File: src/rtl/div_ctrl.sv
// Multi-cycle RV32M divide sequencer (DIV/DIVU/REM/REMU) using a radix-2 restoring divider.
// It stalls the pipeline while it iterates and returns one result per operation to writeback.
module div_ctrl #(
  parameter int XLEN = 32
) (
  input  logic            clk,
  input  logic            rst_n,
  input  logic            start_i,
  input  logic            flush_i,
  input  logic [1:0]      op_i,
  input  logic [XLEN-1:0] dividend_i,
  input  logic [XLEN-1:0] divisor_i,
  input  logic [4:0]      rd_addr_i,
  output logic            busy_o,
  output logic            stall_o,
  output logic            valid_o,
  output logic            rd_wen_o,
  output logic [4:0]      rd_addr_o,
  output logic [XLEN-1:0] result_o
);

  localparam int CW = $clog2(XLEN);
  localparam logic [CW-1:0] LAST_STEP = CW'(XLEN - 1);
  localparam logic [XLEN-1:0] INT_MIN = {1'b1, {(XLEN-1){1'b0}}};

  typedef enum logic [1:0] {IDLE, CALC, DONE} state_t;

  state_t          state_q;
  logic            rem_sel_q;
  logic            neg_quo_q;
  logic            neg_rem_q;
  logic [4:0]      rd_q;
  logic [CW-1:0]   count_q;
  logic [XLEN-1:0] divisor_q;
  logic [XLEN-1:0] quo_q;
  logic [XLEN-1:0] rem_q;
  logic [XLEN-1:0] result_q;
  logic [4:0]      rd_addr_q;

  logic            accept;
  logic            is_signed;
  logic            dvd_neg;
  logic            dsr_neg;
  logic            fast;
  logic [XLEN-1:0] abs_dividend;
  logic [XLEN-1:0] abs_divisor;
  logic [XLEN-1:0] fast_result;
  logic [XLEN:0]   shifted;
  logic [XLEN:0]   trial;
  logic [XLEN-1:0] rem_next;
  logic [XLEN-1:0] quo_next;
  logic [XLEN-1:0] final_result;

  assign accept    = start_i & ~flush_i;
  assign is_signed = ~op_i[0];
  assign dvd_neg   = is_signed & dividend_i[XLEN-1];
  assign dsr_neg   = is_signed & divisor_i[XLEN-1];

  // Zero divisor and INT_MIN / -1 bypass the iteration with architecturally fixed results.
  always_comb begin
    // NOTE: every always_comb output gets a default first so no path can infer a latch.
    fast        = 1'b0;
    fast_result = '0;
    abs_dividend = dvd_neg ? -dividend_i : dividend_i;
    abs_divisor  = dsr_neg ? -divisor_i : divisor_i;
    if (divisor_i == '0) begin
      fast        = 1'b1;
      fast_result = op_i[1] ? dividend_i : '1;
    end else if (is_signed && dividend_i == INT_MIN && divisor_i == '1) begin
      fast        = 1'b1;
      fast_result = op_i[1] ? '0 : INT_MIN;
    end
  end

  // One restoring step: shift the next dividend bit into the partial remainder and try the subtract.
  always_comb begin
    shifted  = {rem_q, quo_q[XLEN-1]};
    trial    = shifted - {1'b0, divisor_q};
    rem_next = trial[XLEN] ? shifted[XLEN-1:0] : trial[XLEN-1:0];
    quo_next = {quo_q[XLEN-2:0], ~trial[XLEN]};
    if (rem_sel_q) final_result = neg_rem_q ? -rem_next : rem_next;
    else           final_result = neg_quo_q ? -quo_next : quo_next;
  end

  // NOTE: datapath registers are reset along with the FSM so outputs read 0 straight out of reset.
  always_ff @(posedge clk or negedge rst_n) begin
    if (!rst_n) begin
      state_q   <= IDLE;
      rem_sel_q <= 1'b0;
      neg_quo_q <= 1'b0;
      neg_rem_q <= 1'b0;
      rd_q      <= '0;
      count_q   <= '0;
      divisor_q <= '0;
      quo_q     <= '0;
      rem_q     <= '0;
      result_q  <= '0;
      rd_addr_q <= '0;
    end else begin
      // NOTE: non-blocking assignments keep every register update reading pre-edge values.
      case (state_q)
        IDLE: begin
          if (accept) begin
            rem_sel_q <= op_i[1];
            neg_quo_q <= dvd_neg ^ dsr_neg;
            neg_rem_q <= dvd_neg;
            rd_q      <= rd_addr_i;
            count_q   <= '0;
            divisor_q <= abs_divisor;
            quo_q     <= abs_dividend;
            rem_q     <= '0;
            if (fast) begin
              result_q  <= fast_result;
              rd_addr_q <= rd_addr_i;
              state_q   <= DONE;
            end else begin
              state_q <= CALC;
            end
          end
        end
        CALC: begin
          if (flush_i) begin
            state_q <= IDLE;
          end else begin
            rem_q   <= rem_next;
            quo_q   <= quo_next;
            count_q <= count_q + 1'b1;
            if (count_q == LAST_STEP) begin
              result_q  <= final_result;
              rd_addr_q <= rd_q;
              state_q   <= DONE;
            end
          end
        end
        DONE:    state_q <= IDLE;
        default: state_q <= IDLE;
      endcase
    end
  end

  // DONE is low on stall so the consumer picks up the result in the same cycle.
  assign busy_o    = (state_q != IDLE);
  assign stall_o   = ((state_q == IDLE) & accept) | (state_q == CALC);
  assign valid_o   = (state_q == DONE) & ~flush_i;
  assign rd_wen_o  = valid_o;
  assign rd_addr_o = rd_addr_q;
  assign result_o  = result_q;

endmodule

File: config.mk
export PLATFORM = ihp-sg13g2
export DESIGN_NAME = div_ctrl
export DESIGN_NICKNAME = d
export VERILOG_FILES = /design/src/rtl/div_ctrl.sv
export SDC_FILE = /design/constraint.sdc
export NUM_CORES = 1
export LEC_CHECK = 0
export BUFFER_PORTS_ARGS = -buffer_cell sg13g2_buf_2
export CAP_MARGIN = 15
export CORE_MARGIN = 24
export CORE_UTILIZATION = 35
export CTS_CLUSTER_SIZE = 7
export DETAILED_ROUTE_END_ITERATION = 12
export SLEW_MARGIN = 20
export SYNTH_ARGS = -nofsm -noshare
export SYNTH_HDL_FRONTEND = slang
export SYNTH_SLANG_ARGS = --single-unit
File: constraint.sdc
create_clock -name clk -period 9.2 [get_ports clk]
set_input_delay 0.46 -clock clk [delete_from_list [all_inputs] [get_ports clk]]
set_output_delay 0.46 -clock clk [all_outputs]
set_load 0.05 [all_outputs]
==> results of run 1 <==
synthesized netlist by cell type:
cell      count  area [um^2]
buf_4        33        479.0
buf_2        50        453.6
xor2_1       61        885.4
nor4_1       21        228.6
nand2b_2      1        14.52
nor3_1       49        444.5
a22oi_1      49        531.6
inv_4         1        10.89
dfrbpq_1    148         7250
nand2_1     218         1582
buf_16        1        45.36
mux2_1       27        489.9
buf_8        12        283.0
nor4_2       12        261.3
inv_1        87        473.6
nor3_2        6        97.98
or4_1         6        87.09
nand2_2       2        21.77
nor2_2        1        10.89
nand3b_1     14        177.8
or3_1        11        139.7
o21ai_1     201         1823
nand3_1      46        417.3
buf_1       155         1125
and3_2        2        25.40
nor2b_2       3        38.10
a21oi_2       7        101.6
nor2b_1      42        381.0
a221oi_1     38        551.6
inv_2         1        7.258
and2_1       29        263.1
a21o_1       30        381.0
a21oi_1     124         1125
xnor2_1     133         1931
or2_1        21        190.5
nand4_1      32        348.4
and4_1       12        174.2
nor2_1      143         1038
nand2b_1     64        580.6
and3_1        8        101.6
worst paths after layout:
| path | endpoint | start | depth (start not counted) | slack (ns) |
|---|---|---|---|---|
| hold reg to reg | divisor_q[27] | divisor_q[27] | 2 | 0.28 |
| setup reg to reg | result_o[31] | divisor_q[22] | 20 | 5.00 |
| hold / removal | state_q[0] | flush_i | 2 | 0.26 |
| setup / recovery | result_o[31] | divisor_q[22] | 20 | 5.00 |
| min in group asynchronous | divisor_q[3] | rst_n | 1 | 0.30 |
| max in group asynchronous | rem_q[15] | rst_n | 6 | 7.55 |
stage by stage:
| stage | power (uW) | worst slack (ns) | area [um^2] | cells |
|---|---|---|---|---|
| after floorplan | 1639 | 6.063 | 24570 | 1901 |
| after detailed placement | 1791 | 4.824 | 24300 | 1912 |
| final | 2562 | 5.005 | 25870 | 1973 |
| after global routing | 2677 | 4.648 | 25870 | 1973 |
| after global placement | 1777 | 4.925 | 24300 | 1912 |
| after CTS | 2564 | 5.101 | 25870 | 1973 |
worst reg2reg max path, delay by kind of cell (launching register included):
kind            cells  stage delay [ns]
xor+xnor            2             0.25
buf+inv             4             0.68
flops               1             0.28
simple gates       10             2.20
compound gates      4             0.68
cell families after synthesis:
family,after synthesis,share of synthesized area
AO/OA/AOI/OAI,449,0.1837
XOR/XNOR,194,0.1146
buffers and inverters,340,0.1171
flip-flops,148,0.2951
multiplexers,27,0.01994
AND/OR/NAND/NOR,743,0.2696
placed cells by master (no fill, tap or decap), types with 11 or more instances in the layout:
master	n
xnor2_1	133
nand3_1	46
nor3_1	49
or3_1	11
mux2_1	27
buf_8	33
a22oi_1	49
a21oi_1	124
buf_2	115
and4_1	12
nand2_1	218
buf_16	16
buf_1	147
nand2b_1	64
nand4_1	32
o21ai_1	201
a221oi_1	38
nor4_1	21
xor2_1	61
a21o_1	30
nor2_1	143
nor4_2	12
and2_1	29
inv_1	99
dfrbpq_1	148
nand3b_1	14
nor2b_1	42
or2_1	21
layer usage:
metal   part of all wire  wire length, um  global-route usage  vias up
Metal1                 -                -                   -     6598
Metal2              0.52            31820              0.2030     6182
Metal3              0.43            26330              0.1249      420
Metal4             0.046             2818            0.003168        8
Metal5            0.0021              128           0.0004892        -
registers in the layout, summed over array words and instances, names as in the netlist:
signal / flops
rem_q: 32
neg_rem_q: 1
result_o: 32
neg_quo_q: 1
count_q: 5
rem_sel_q: 1
divisor_q: 32
rd_q: 5
state_q: 2
quo_q: 32
rd_addr_o: 5
final cells by class:
class                           count  area share
Sequential cell                   148      0.2803
Clock buffer                       49     0.05815
Timing Repair Buffer              262     0.08157
Clock inverter                     12    0.002525
Inverter                           89     0.01901
Multi-Input combinational cell   1413      0.5585
power by group through the flow:
stage / logic [uW] / clock network [uW] / registers (uW)
floorplan: 496 / 0 / 1140
global placement: 658 / 0 / 1120
detailed placement: 670 / 0 / 1120
CTS: 673 / 776 / 1120
global route: 740 / 809 / 1130
finish: 674 / 772 / 1120
==> impl_metrics.csv, run 1 <==
group,metric,value,unit
power_and_ir_drop,sw_frac_of_total,0.2952,
synth,netlist_area,0.02457,mm^2
cts,post-cts-setup-buffers,0,
power_and_ir_drop,ir_worst_vdd,0.004144,V
sta,clock.fmax,238.4,MHz
power_and_ir_drop,seq_power_share,0.436,
worst_setup_path,crit_top_cell,"buf_1",
worst_setup_path,crit_chain,"xnor2_1 > nand4_1 > or2_1 > nor4_2 > a221oi_1 > nand3_1 > a21oi_1 > nand2_2 > buf_1 > buf_1 > buf_1 > buf_1 > or4_1 > and4_1 > nand4_1 > nor4_1 > and3_2 > a21oi_2 > xnor2_1 > a221oi_1",
run_status,violations,"fanout limit",
global_route,grt_overflow,0,
place,io_buffers,115,
cts,clockBufferDepth,3,
floorplanning,ioPinCount,116,
route,num_vias,13210,
place,routabilityCongestion,0.5129,
sta,setup_viol,0,
sta,hold_viol_final,0,
worst_setup_path,crit_slowest_cell,"a221oi_1",
power_and_ir_drop,power.leakage,2.816,uW
synth,synth.net_count,1976,
cts,clock_latency,0.38,ns
floorplanning,tap_cells,0,
sta,fin_crit,4.195,ns
synth,ys_ff_latch,148,
route,route.detailed.drc,0,
sta,worst_slew_pin_slew,0.5487,ns
power_and_ir_drop,p_per_area,99.03,mW/mm^2
worst_setup_path,cp.arrival,4.43,ns
final_layout,areaGrowthSynthToFinish,5.264,%
floorplanning,fp.dieArea,0.09795,mm^2
final_layout,post-route-util,0.3743,
cts,cts_repair_resize_count,0,
global_route,grt.total_usage,0.08086,
worst_setup_path,critPathTopFamily,"simple AND/OR/NAND/NOR gates",
cts,root_buffer,"buf_8",
worst_setup_path,critPathMaxStageDelay,0.35,ns
synth,yosysWarnings,1,
cts,clock_sinks,148,
worst_setup_path,start_kind,"register",
synth,yosysSeqAreaShare,0.2951,
final_layout,drive_gt1_frac,0.1014,
worst_setup_path,path_class,"reg -> reg",
floorplanning,rows,69,
route,drtIter0Drc,882,
synth,avgSynthCellArea,12.93,um^2
power_and_ir_drop,p_clk_frac,0.301,
cts,clk_pin_slew,0.03,ns
worst_setup_path,worstSetupEndpointType,"register",
floorplanning,core_area,0.06911,mm^2
sta,fin_crit_sh,0.4560,
cts,h-tree-depth,5,
final_layout,nFillCells,4505,
min_path,hp-class,"in -> reg",
sta,rsz0062_at_grt,"false",
sta,slew_violations,0,
worst_setup_path,path_max_fanout,8,
route,ant_nets,0,
route,wl_per_cell,30.97,um
sta,skew,0.01361,ns
global_route,grt_first_pass_wirelength,93.15,mm
sta,maxSlewHeadroom,0.7812,
global_route,antenna_found_initial,0,
cts,cts_made_buffers,49,
sta,whs,0.2595,ns
final_layout,antennaDiodeCount,0,
run_status,status,"finished with violations",
global_route,first_global_vias,13070,
route,drt_wl_total,61.10,mm
sta,drv_fanout,1,
synth,syn-instance-count,1901,
flow_run,maxCapViolations,0,
floorplanning,initial_core_util,0.3556,
final_layout,ff_latch_area,0.007250,mm^2
power_and_ir_drop,switching_power,756.1,uW
route,via_per_inst,6.694,
place,dp_hpwl,49.81,mm
cts,hold_buffers,0,
cts,cts_tree,"done",
sta,finalSetupTns,0,ns
synth,synth_cell_types,40,
final_layout,fin_nets,2038,
final_layout,multiInputGateArea,0.01445,mm^2
worst_setup_path,worstPathRequired,9.43,ns
power_and_ir_drop,p_comb_frac,0.263,
floorplanning,die_h,313.0,um
global_route,grt_max_degree,17,
route,first_pass_iters,8,
worst_setup_path,cp_num_buf_inv,4,
floorplanning,fp.dieW,313.0,um
power_and_ir_drop,p_int,1803,uW
(Power assumes the default switching activity.)
==> run 2: changes to the inputs <==
--- a/config.mk
+++ b/config.mk
@@ -5,6 +5,7 @@
 export SDC_FILE = /design/constraint.sdc
 export NUM_CORES = 1
 export LEC_CHECK = 0
+export ABC_AREA = 1
 export BUFFER_PORTS_ARGS = -buffer_cell sg13g2_buf_2
 export CAP_MARGIN = 15
 export CORE_MARGIN = 24
==> constraint.sdc (replaced) <==
create_clock -name clk -period 3.66 [get_ports clk]
set_input_delay 0.183 -clock clk [delete_from_list [all_inputs] [get_ports clk]]
set_output_delay 0.183 -clock clk [all_outputs]
set_load 0.05 [all_outputs]
==> run 2 against run 1 <==
Against the previous run: the flow finishes with violations (fanout limit, setup timing); core utilization rose by 10 points; worst hold slack got worse by 0.21 ns; sequential share of layout area fell by 0.82 points; power rose to 4.2 times the previous value; die area fell by 17%; critical path depth rose by 30.
==> impl_metrics.csv, run 2 <==
group,metric,value,unit
run_status,status,"finished with violations",
run_status,violations,"fanout limit, setup timing",
floorplanning,rows,62,
global_route,grt_overflow,0,
power_and_ir_drop,p_comb_frac,0.493,
final_layout,final_common_cell,"buf_1",
final_layout,nFillCells,3475,
synth,synth-compound-area-share,0.2109,
power_and_ir_drop,power.leakage,1.944,uW
route,wl_per_cell,24.28,um
floorplanning,core_area,0.05568,mm^2
power_and_ir_drop,p_per_area,399.3,mW/mm^2
place,pre_cts_ws,-0.4929,ns
sta,fin_crit,4.297,ns
sta,fin_crit_sh,1.174,
final_layout,areaGrowthSynthToFinish,34.58,%
synth,syn-instance-count,1617,
flow_run,maxCapViolations,0,
synth,muxShareOfSynthArea,0,
route,via_per_inst,5.779,
floorplanning,initial_core_util,0.3559,
worst_setup_path,cp.arrival,4.55,ns
power_and_ir_drop,p_int,6553,uW
power_and_ir_drop,p_clk_frac,0.179,
sta,skew,0.01342,ns
floorplanning,die_h,286.0,um
cts,clock_sinks,148,
synth,synth_cell_types,28,
synth,yosys.area.top_type,"dfrbpq_1",
worst_setup_path,critPathMaxStageDelay,0.19,ns
final_layout,final_cell_mix,"487 x buf_1, 237 x o21ai_1, 213 x inv_1, 188 x nand2_1, 186 x nor2_1",
global_route,grt_max_degree,17,
synth,netlist_area,0.01982,mm^2
cts,clock_latency,0.38,ns
worst_setup_path,crit_top_cell,"buf_1",
sta,slew_violations,0,
floorplanning,ioPinCount,116,
cts,root_buffer,"buf_8",
final_layout,antennaDiodeCount,0,
floorplanning,tap_cells,0,
sta,hold_viol_final,0,
synth,synth.most_common_cell,"o21ai_1",
cts,h-tree-depth,5,
sta,clock.fmax,232.7,MHz
route,num_vias,13090,
synth,yosysWarnings,1,
worst_setup_path,path_class,"reg -> reg",
power_and_ir_drop,seq_power_share,0.328,
route,drt_wl_total,55.00,mm
global_route,first_global_vias,13080,
cts,clockBufferDepth,3,
final_layout,fin_area,0.02668,mm^2
global_route,grt_first_pass_wirelength,85.07,mm
worst_setup_path,worstPathRequired,3.92,ns
min_path,hp-class,"in -> reg",
worst_setup_path,crit_slowest_cell,"dfrbpq_2",
synth,yosys.area_share.simple,0.2617,
route,ant_nets,0,
synth,synth_area_leaders,"dfrbpq_1 37%, o21ai_1 11%, nand2_1 8.0%",
power_and_ir_drop,switching_power,4095,uW
floorplanning,fp.dieW,286.0,um
synth,ys_top_cells_by_count,"237 x o21ai_1, 218 x nand2_1, 206 x inv_1",
synth,synth_comb_area_leader,"simple AND/OR/NAND/NOR gates",
place,dp_hpwl,40.38,mm
sta,worst_slew_pin_slew,0.4354,ns
place,routabilityCongestion,0.5268,
synth,synth.net_count,1692,
global_route,grt.total_usage,0.08803,
sta,drv_fanout,1,
route,drtIter0Drc,742,
sta,whs,0.04956,ns
synth,yosysSeqAreaShare,0.3658,
synth,ys_ff_latch,148,
synth,synth_xor_area_frac,0.07470,
sta,maxSlewHeadroom,0.8264,
worst_setup_path,rrSetupSlack,-0.64,ns
sta,setup_viol,24,
final_layout,fin_nets,2330,
final_layout,fin_cells,2265,
worst_setup_path,worstSetupEndpointType,"register",
worst_setup_path,path_max_fanout,5,
synth,synthFlopType,"dfrbpq_1",
cts,clk_pin_slew,0.03,ns
sta,final.setup.worst_slack,-0.6371,ns
synth,avgSynthCellArea,12.26,um^2
place,placed_area,0.02306,mm^2
sta,rsz0062_at_grt,"true",
worst_setup_path,start_kind,"register",
route,route.detailed.drc,0,
place,io_buffers,115,
synth,synth.top_cell.area_share,0.3658,
route,first_pass_iters,5,
power_and_ir_drop,sw_frac_of_total,0.3845,
final_layout,drive_gt1_frac,0.1541,
cts,cts_tree,"done",
floorplanning,fp.dieArea,0.08178,mm^2
global_route,antenna_found_initial,0,
place,numPlacedInstances,2017,
cts,cts_made_buffers,49,
power_and_ir_drop,ir_worst_vdd,0.01214,V
-- run 2: cell types whose count changed after synthesis, moves of 35 or more --
| cell | change |
|---|---|
| inv_1 | +119 |
| buf_1 | -81 |
| nor2_1 | +61 |
| xnor2_1 | -61 |
| buf_2 | -48 |
| a21oi_1 | +36 |
| o21ai_1 | +36 |
| a221oi_1 | -35 |
-- run 2: worst max-delay path: cells and delay by family (launching register included) --
kind,cells,cell delay (ns)
buffers and inverters,29,2.10
flip-flops,1,0.19
AND/OR/NAND/NOR,18,1.56
AO/OA/AOI/OAI,3,0.35
-- run 2: per-stage QoR --
step | utilization | setup TNS (ns) | total power, uW
after detailed placement | 0.4141 | -16.96 | 7971
after global placement | 0.4141 | -15.16 | 7906
after floorplan | - | -1.164 | 6347
after global routing | 0.4790 | -22.64 | 11340
final | 0.4790 | -11.55 | 10650
after CTS | 0.4724 | -6.445 | 10320
-- run 2: timing repair --
item,in CTS,in global routing
pin swaps,35,82
endpoints found under the hold margin,6,1
setup buffers,219,50
setup endpoints to repair,36,52
resized for setup,39,99
hold buffers,6,1
-- run 2: area by class of cell --
cell class	instances	area (um^2)	area share
inverter	208	1156	0.04333
multi-input combinational	1184	11260	0.4221
sequential	148	7258	0.2721
timing repair buffer	664	5434	0.2037
clock buffer	49	1504	0.05639
clock inverter	12	65.32	0.002449
-- run 2: worst paths after layout --
path                               start             to  depth (start not counted)
min in group asynchronous          rst_n   result_o[24]                          1
setup / recovery            divisor_q[1]   result_o[31]                         50
hold / removal             divisor_i[22]  divisor_q[22]                          3
setup reg to reg            divisor_q[1]   result_o[31]                         50
max in group asynchronous          rst_n  divisor_q[23]                          6
hold reg to reg             rd_addr_o[2]   rd_addr_o[2]                          2
-- run 2: kinds of logic (layout without fill, tap and decap cells) --
group                  count (synthesis)  count (layout)
flip-flops                           148             148
AO/OA/AOI/OAI                        445             445
XOR/XNOR                             102             102
buffers and inverters                285             933
AND/OR/NAND/NOR                      637             637
-- run 2: layer usage --
| layer | share of wire | wire length, um | vias to the layer above | track usage |
|---|---|---|---|---|
| Metal5 | 0 | 0 | - | 0 |
| Metal4 | 0.068 | 3733 | 0 | 0.008048 |
| Metal3 | 0.42 | 23310 | 491 | 0.1358 |
| Metal2 | 0.51 | 27960 | 5912 | 0.2172 |
| Metal1 | - | - | 6687 | - |
-- run 2: power groups by stage --
stage	clock, uW	combinational [uW]	sequential (uW)
5_1_grt	2010	5780	3550
4_1_cts	1920	4920	3490
3_3_place_gp	0	4420	3490
2_1_floorplan	0	2660	3680
3_5_place_dp	0	4480	3490
6_report	1910	5250	3490
==> run 3: changes to the inputs <==
--- a/config.mk
+++ b/config.mk
@@ -10,6 +10,7 @@
 export CAP_MARGIN = 15
 export CORE_MARGIN = 24
 export CORE_UTILIZATION = 35
+export CTS_BUF_LIST = sg13g2_buf_16
 export CTS_CLUSTER_SIZE = 7
 export DETAILED_ROUTE_END_ITERATION = 12
 export SLEW_MARGIN = 20
==> run 3 against run 2 <==
Against the previous run: the run still ends with fanout limit, setup timing unresolved; cell count fell by 1.6%; critical path depth is 1 lower; worst hold slack gained 0.040 ns; first-iteration DRC count up 5.9%; power increased by 5.6%; count of clock-buffer cells in the layout stayed put; core utilization up 0.97 points; combinational power decreased by 3%; design area increased by 2.0%; critical path type unchanged; largest cell class unchanged; largest power group unchanged; highest routed layer is now Metal5.
==> impl_metrics.csv, run 3 (synthesis results as in run 2) <==
group,metric,value,unit
floorplanning,fp.dieW,286.0,um
route,route.detailed.drc,0,
final_layout,final_common_cell,"buf_1",
power_and_ir_drop,p_comb_frac,0.453,
power_and_ir_drop,sw_frac_of_total,0.3666,
cts,clock_sinks,148,
sta,maxSlewHeadroom,0.8175,
final_layout,nFillCells,3400,
sta,slew_violations,0,
final_layout,areaGrowthSynthToFinish,37.30,%
sta,clock.fmax,225.0,MHz
power_and_ir_drop,finalPower,11250,uW
power_and_ir_drop,power.leakage,1.940,uW
power_and_ir_drop,p_per_area,413.4,mW/mm^2
floorplanning,rows,62,
worst_setup_path,path_max_fanout,8,
route,via_per_inst,5.794,
worst_setup_path,crit_top_cell,"nand2_2",
worst_setup_path,reg2reg_to,"result_o[31]",
power_and_ir_drop,seq_power_share,0.310,
sta,worst_slew_pin_slew,0.4575,ns
cts,cts_made_buffers,49,
global_route,grt.total_usage,0.08377,
floorplanning,tap_cells,0,
power_and_ir_drop,p_clk_frac,0.236,
floorplanning,die_h,286.0,um
cts,root_buffer,"buf_16",
floorplanning,core_area,0.05568,mm^2
power_and_ir_drop,p_int,7124,uW
route,ant_nets,0,
sta,fin_crit,4.444,ns
min_path,hp-class,"in -> reg",
sta,skew,0.01299,ns
sta,final.setup.worst_slack,-0.7836,ns
power_and_ir_drop,ir_worst_vdd,0.01177,V
worst_setup_path,path_class,"reg -> reg",
worst_setup_path,crit_path_end,"result_o[31]",
sta,finalSetupTns,-15.53,ns
cts,cts_tree,"done",
place,routabilityCongestion,0.5268,
place,dp_hpwl,40.38,mm
place,io_buffers,115,
flow_run,maxCapViolations,0,
floorplanning,ioPinCount,116,
sta,fin_crit_sh,1.214,
worst_setup_path,rrSetupSlack,-0.78,ns
sta,whs,0.08991,ns
worst_setup_path,start_kind,"register",
route,drt_wl_total,54.04,mm
run_status,status,"finished with violations",
cts,clock_latency,0.29,ns
floorplanning,fp.dieArea,0.08178,mm^2
route,drtIter0Drc,786,
route,num_vias,12910,
global_route,first_global_vias,12600,
global_route,grt_overflow,0,
run_status,violations,"fanout limit, setup timing",
cts,h-tree-depth,5,
route,first_pass_iters,5,
global_route,grt_max_degree,17,
worst_setup_path,reg2regPathDepth,49,
worst_setup_path,worstPathRequired,3.83,ns
power_and_ir_drop,switching_power,4125,uW
worst_setup_path,rr_startpoint,"divisor_q[1]",
worst_setup_path,critPathMaxStageDelay,0.22,ns
sta,setup_viol,28,
global_route,grt_first_pass_wirelength,81.48,mm
worst_setup_path,cp.arrival,4.61,ns
final_layout,fin_nets,2293,
final_layout,drive_gt1_frac,0.1589,
sta,rsz0062_at_grt,"true",
global_route,antenna_found_initial,0,
floorplanning,initial_core_util,0.3559,
sta,hold_viol_final,0,
sta,drv_fanout,1,
worst_setup_path,critPathLaunch,"divisor_q[1]",
cts,clockBufferDepth,3,
final_layout,antennaDiodeCount,0,
worst_setup_path,crit_slowest_cell,"nand4_1",
worst_setup_path,worstSetupEndpointType,"register",
cts,clk_pin_slew,0.02,ns
route,wl_per_cell,24.25,um
final_layout,final_cell_mix,"458 x buf_1, 237 x o21ai_1, 206 x inv_1, 185 x nor2_1, 183 x nand2_1",
==> run 3: cell count changes in the layout (fill, tap and decap cells not counted), sizes merged <==
cell | before | now
dlygate4sd3 | 7 | 0
buf | 706 | 676
==> run 3: worst min-delay path by stage <==
stage               slack [ns]            to  cells after the start          from
global route              0.05       rd_q[4]                      3  rd_addr_i[4]
global placement          0.27    count_q[4]                      2    count_q[4]
finish                    0.09       rd_q[4]                      3  rd_addr_i[4]
detailed placement        0.28  rd_addr_o[2]                      2  rd_addr_o[2]
CTS                       0.06       rd_q[0]                      3  rd_addr_i[0]
floorplan                 0.26    count_q[4]                      2    count_q[4]
==> run 3: worst max-delay path, delay by kind of cell, from the launching register on <==
family / cells / cell delay [ns]
compound gates: 1 / 0.15
flops: 1 / 0.18
simple gates: 43 / 3.52
buf+inv: 5 / 0.45
==> run 3: layout make-up <==
class                           count  area (um^2)  area share
Multi-Input combinational cell   1184        11240      0.4132
Sequential cell                   148         7258      0.2667
Timing Repair Buffer              627         5238      0.1925
Clock buffer                       49         2223     0.08167
Inverter                          208         1187     0.04360
Clock inverter                     12        65.32    0.002400
==> run 3: what timing repair did <==
item                       in CTS  in global routing
setup endpoints to repair      38                 51
gates resized for setup        39                116
setup buffers                 127                 61
hold buffers                    0                  0
pin swaps                      30                 79
==> run 3: per-stage QoR <==
| stage | worst slack, ns | area, um^2 | cells | utilization |
|---|---|---|---|---|
| 3_5_place_dp | -0.4929 | 23060 | 2017 | 0.4141 |
| 5_1_grt | -1.259 | 27210 | 2228 | 0.4887 |
| 3_3_place_gp | -0.4451 | 23060 | 2017 | 0.4141 |
| 2_1_floorplan | -0.1474 | 19830 | 1617 | - |
| 6_report | -0.7836 | 27210 | 2228 | 0.4887 |
| 4_1_cts | -0.3728 | 26400 | 2201 | 0.4741 |
==> run 3: routing by layer <==
metal / track usage / vias up / routed length [um]
Metal5: 0 / - / 5
Metal4: 0.003156 / 4 / 2641
Metal3: 0.1326 / 435 / 23120
Metal2: 0.2069 / 5853 / 28260
Metal1: - / 6616 / -
==> run 3: power groups by stage <==
| stage | Sequential [uW] | Clock (uW) | Combinational [uW] |
|---|---|---|---|
| final | 3490 | 2660 | 5100 |
| after global routing | 3550 | 2760 | 5590 |
| after CTS | 3490 | 2670 | 4750 |
| after detailed placement | 3490 | 0 | 4480 |
| after global placement | 3490 | 0 | 4420 |
| after floorplan | 3680 | 0 | 2660 |
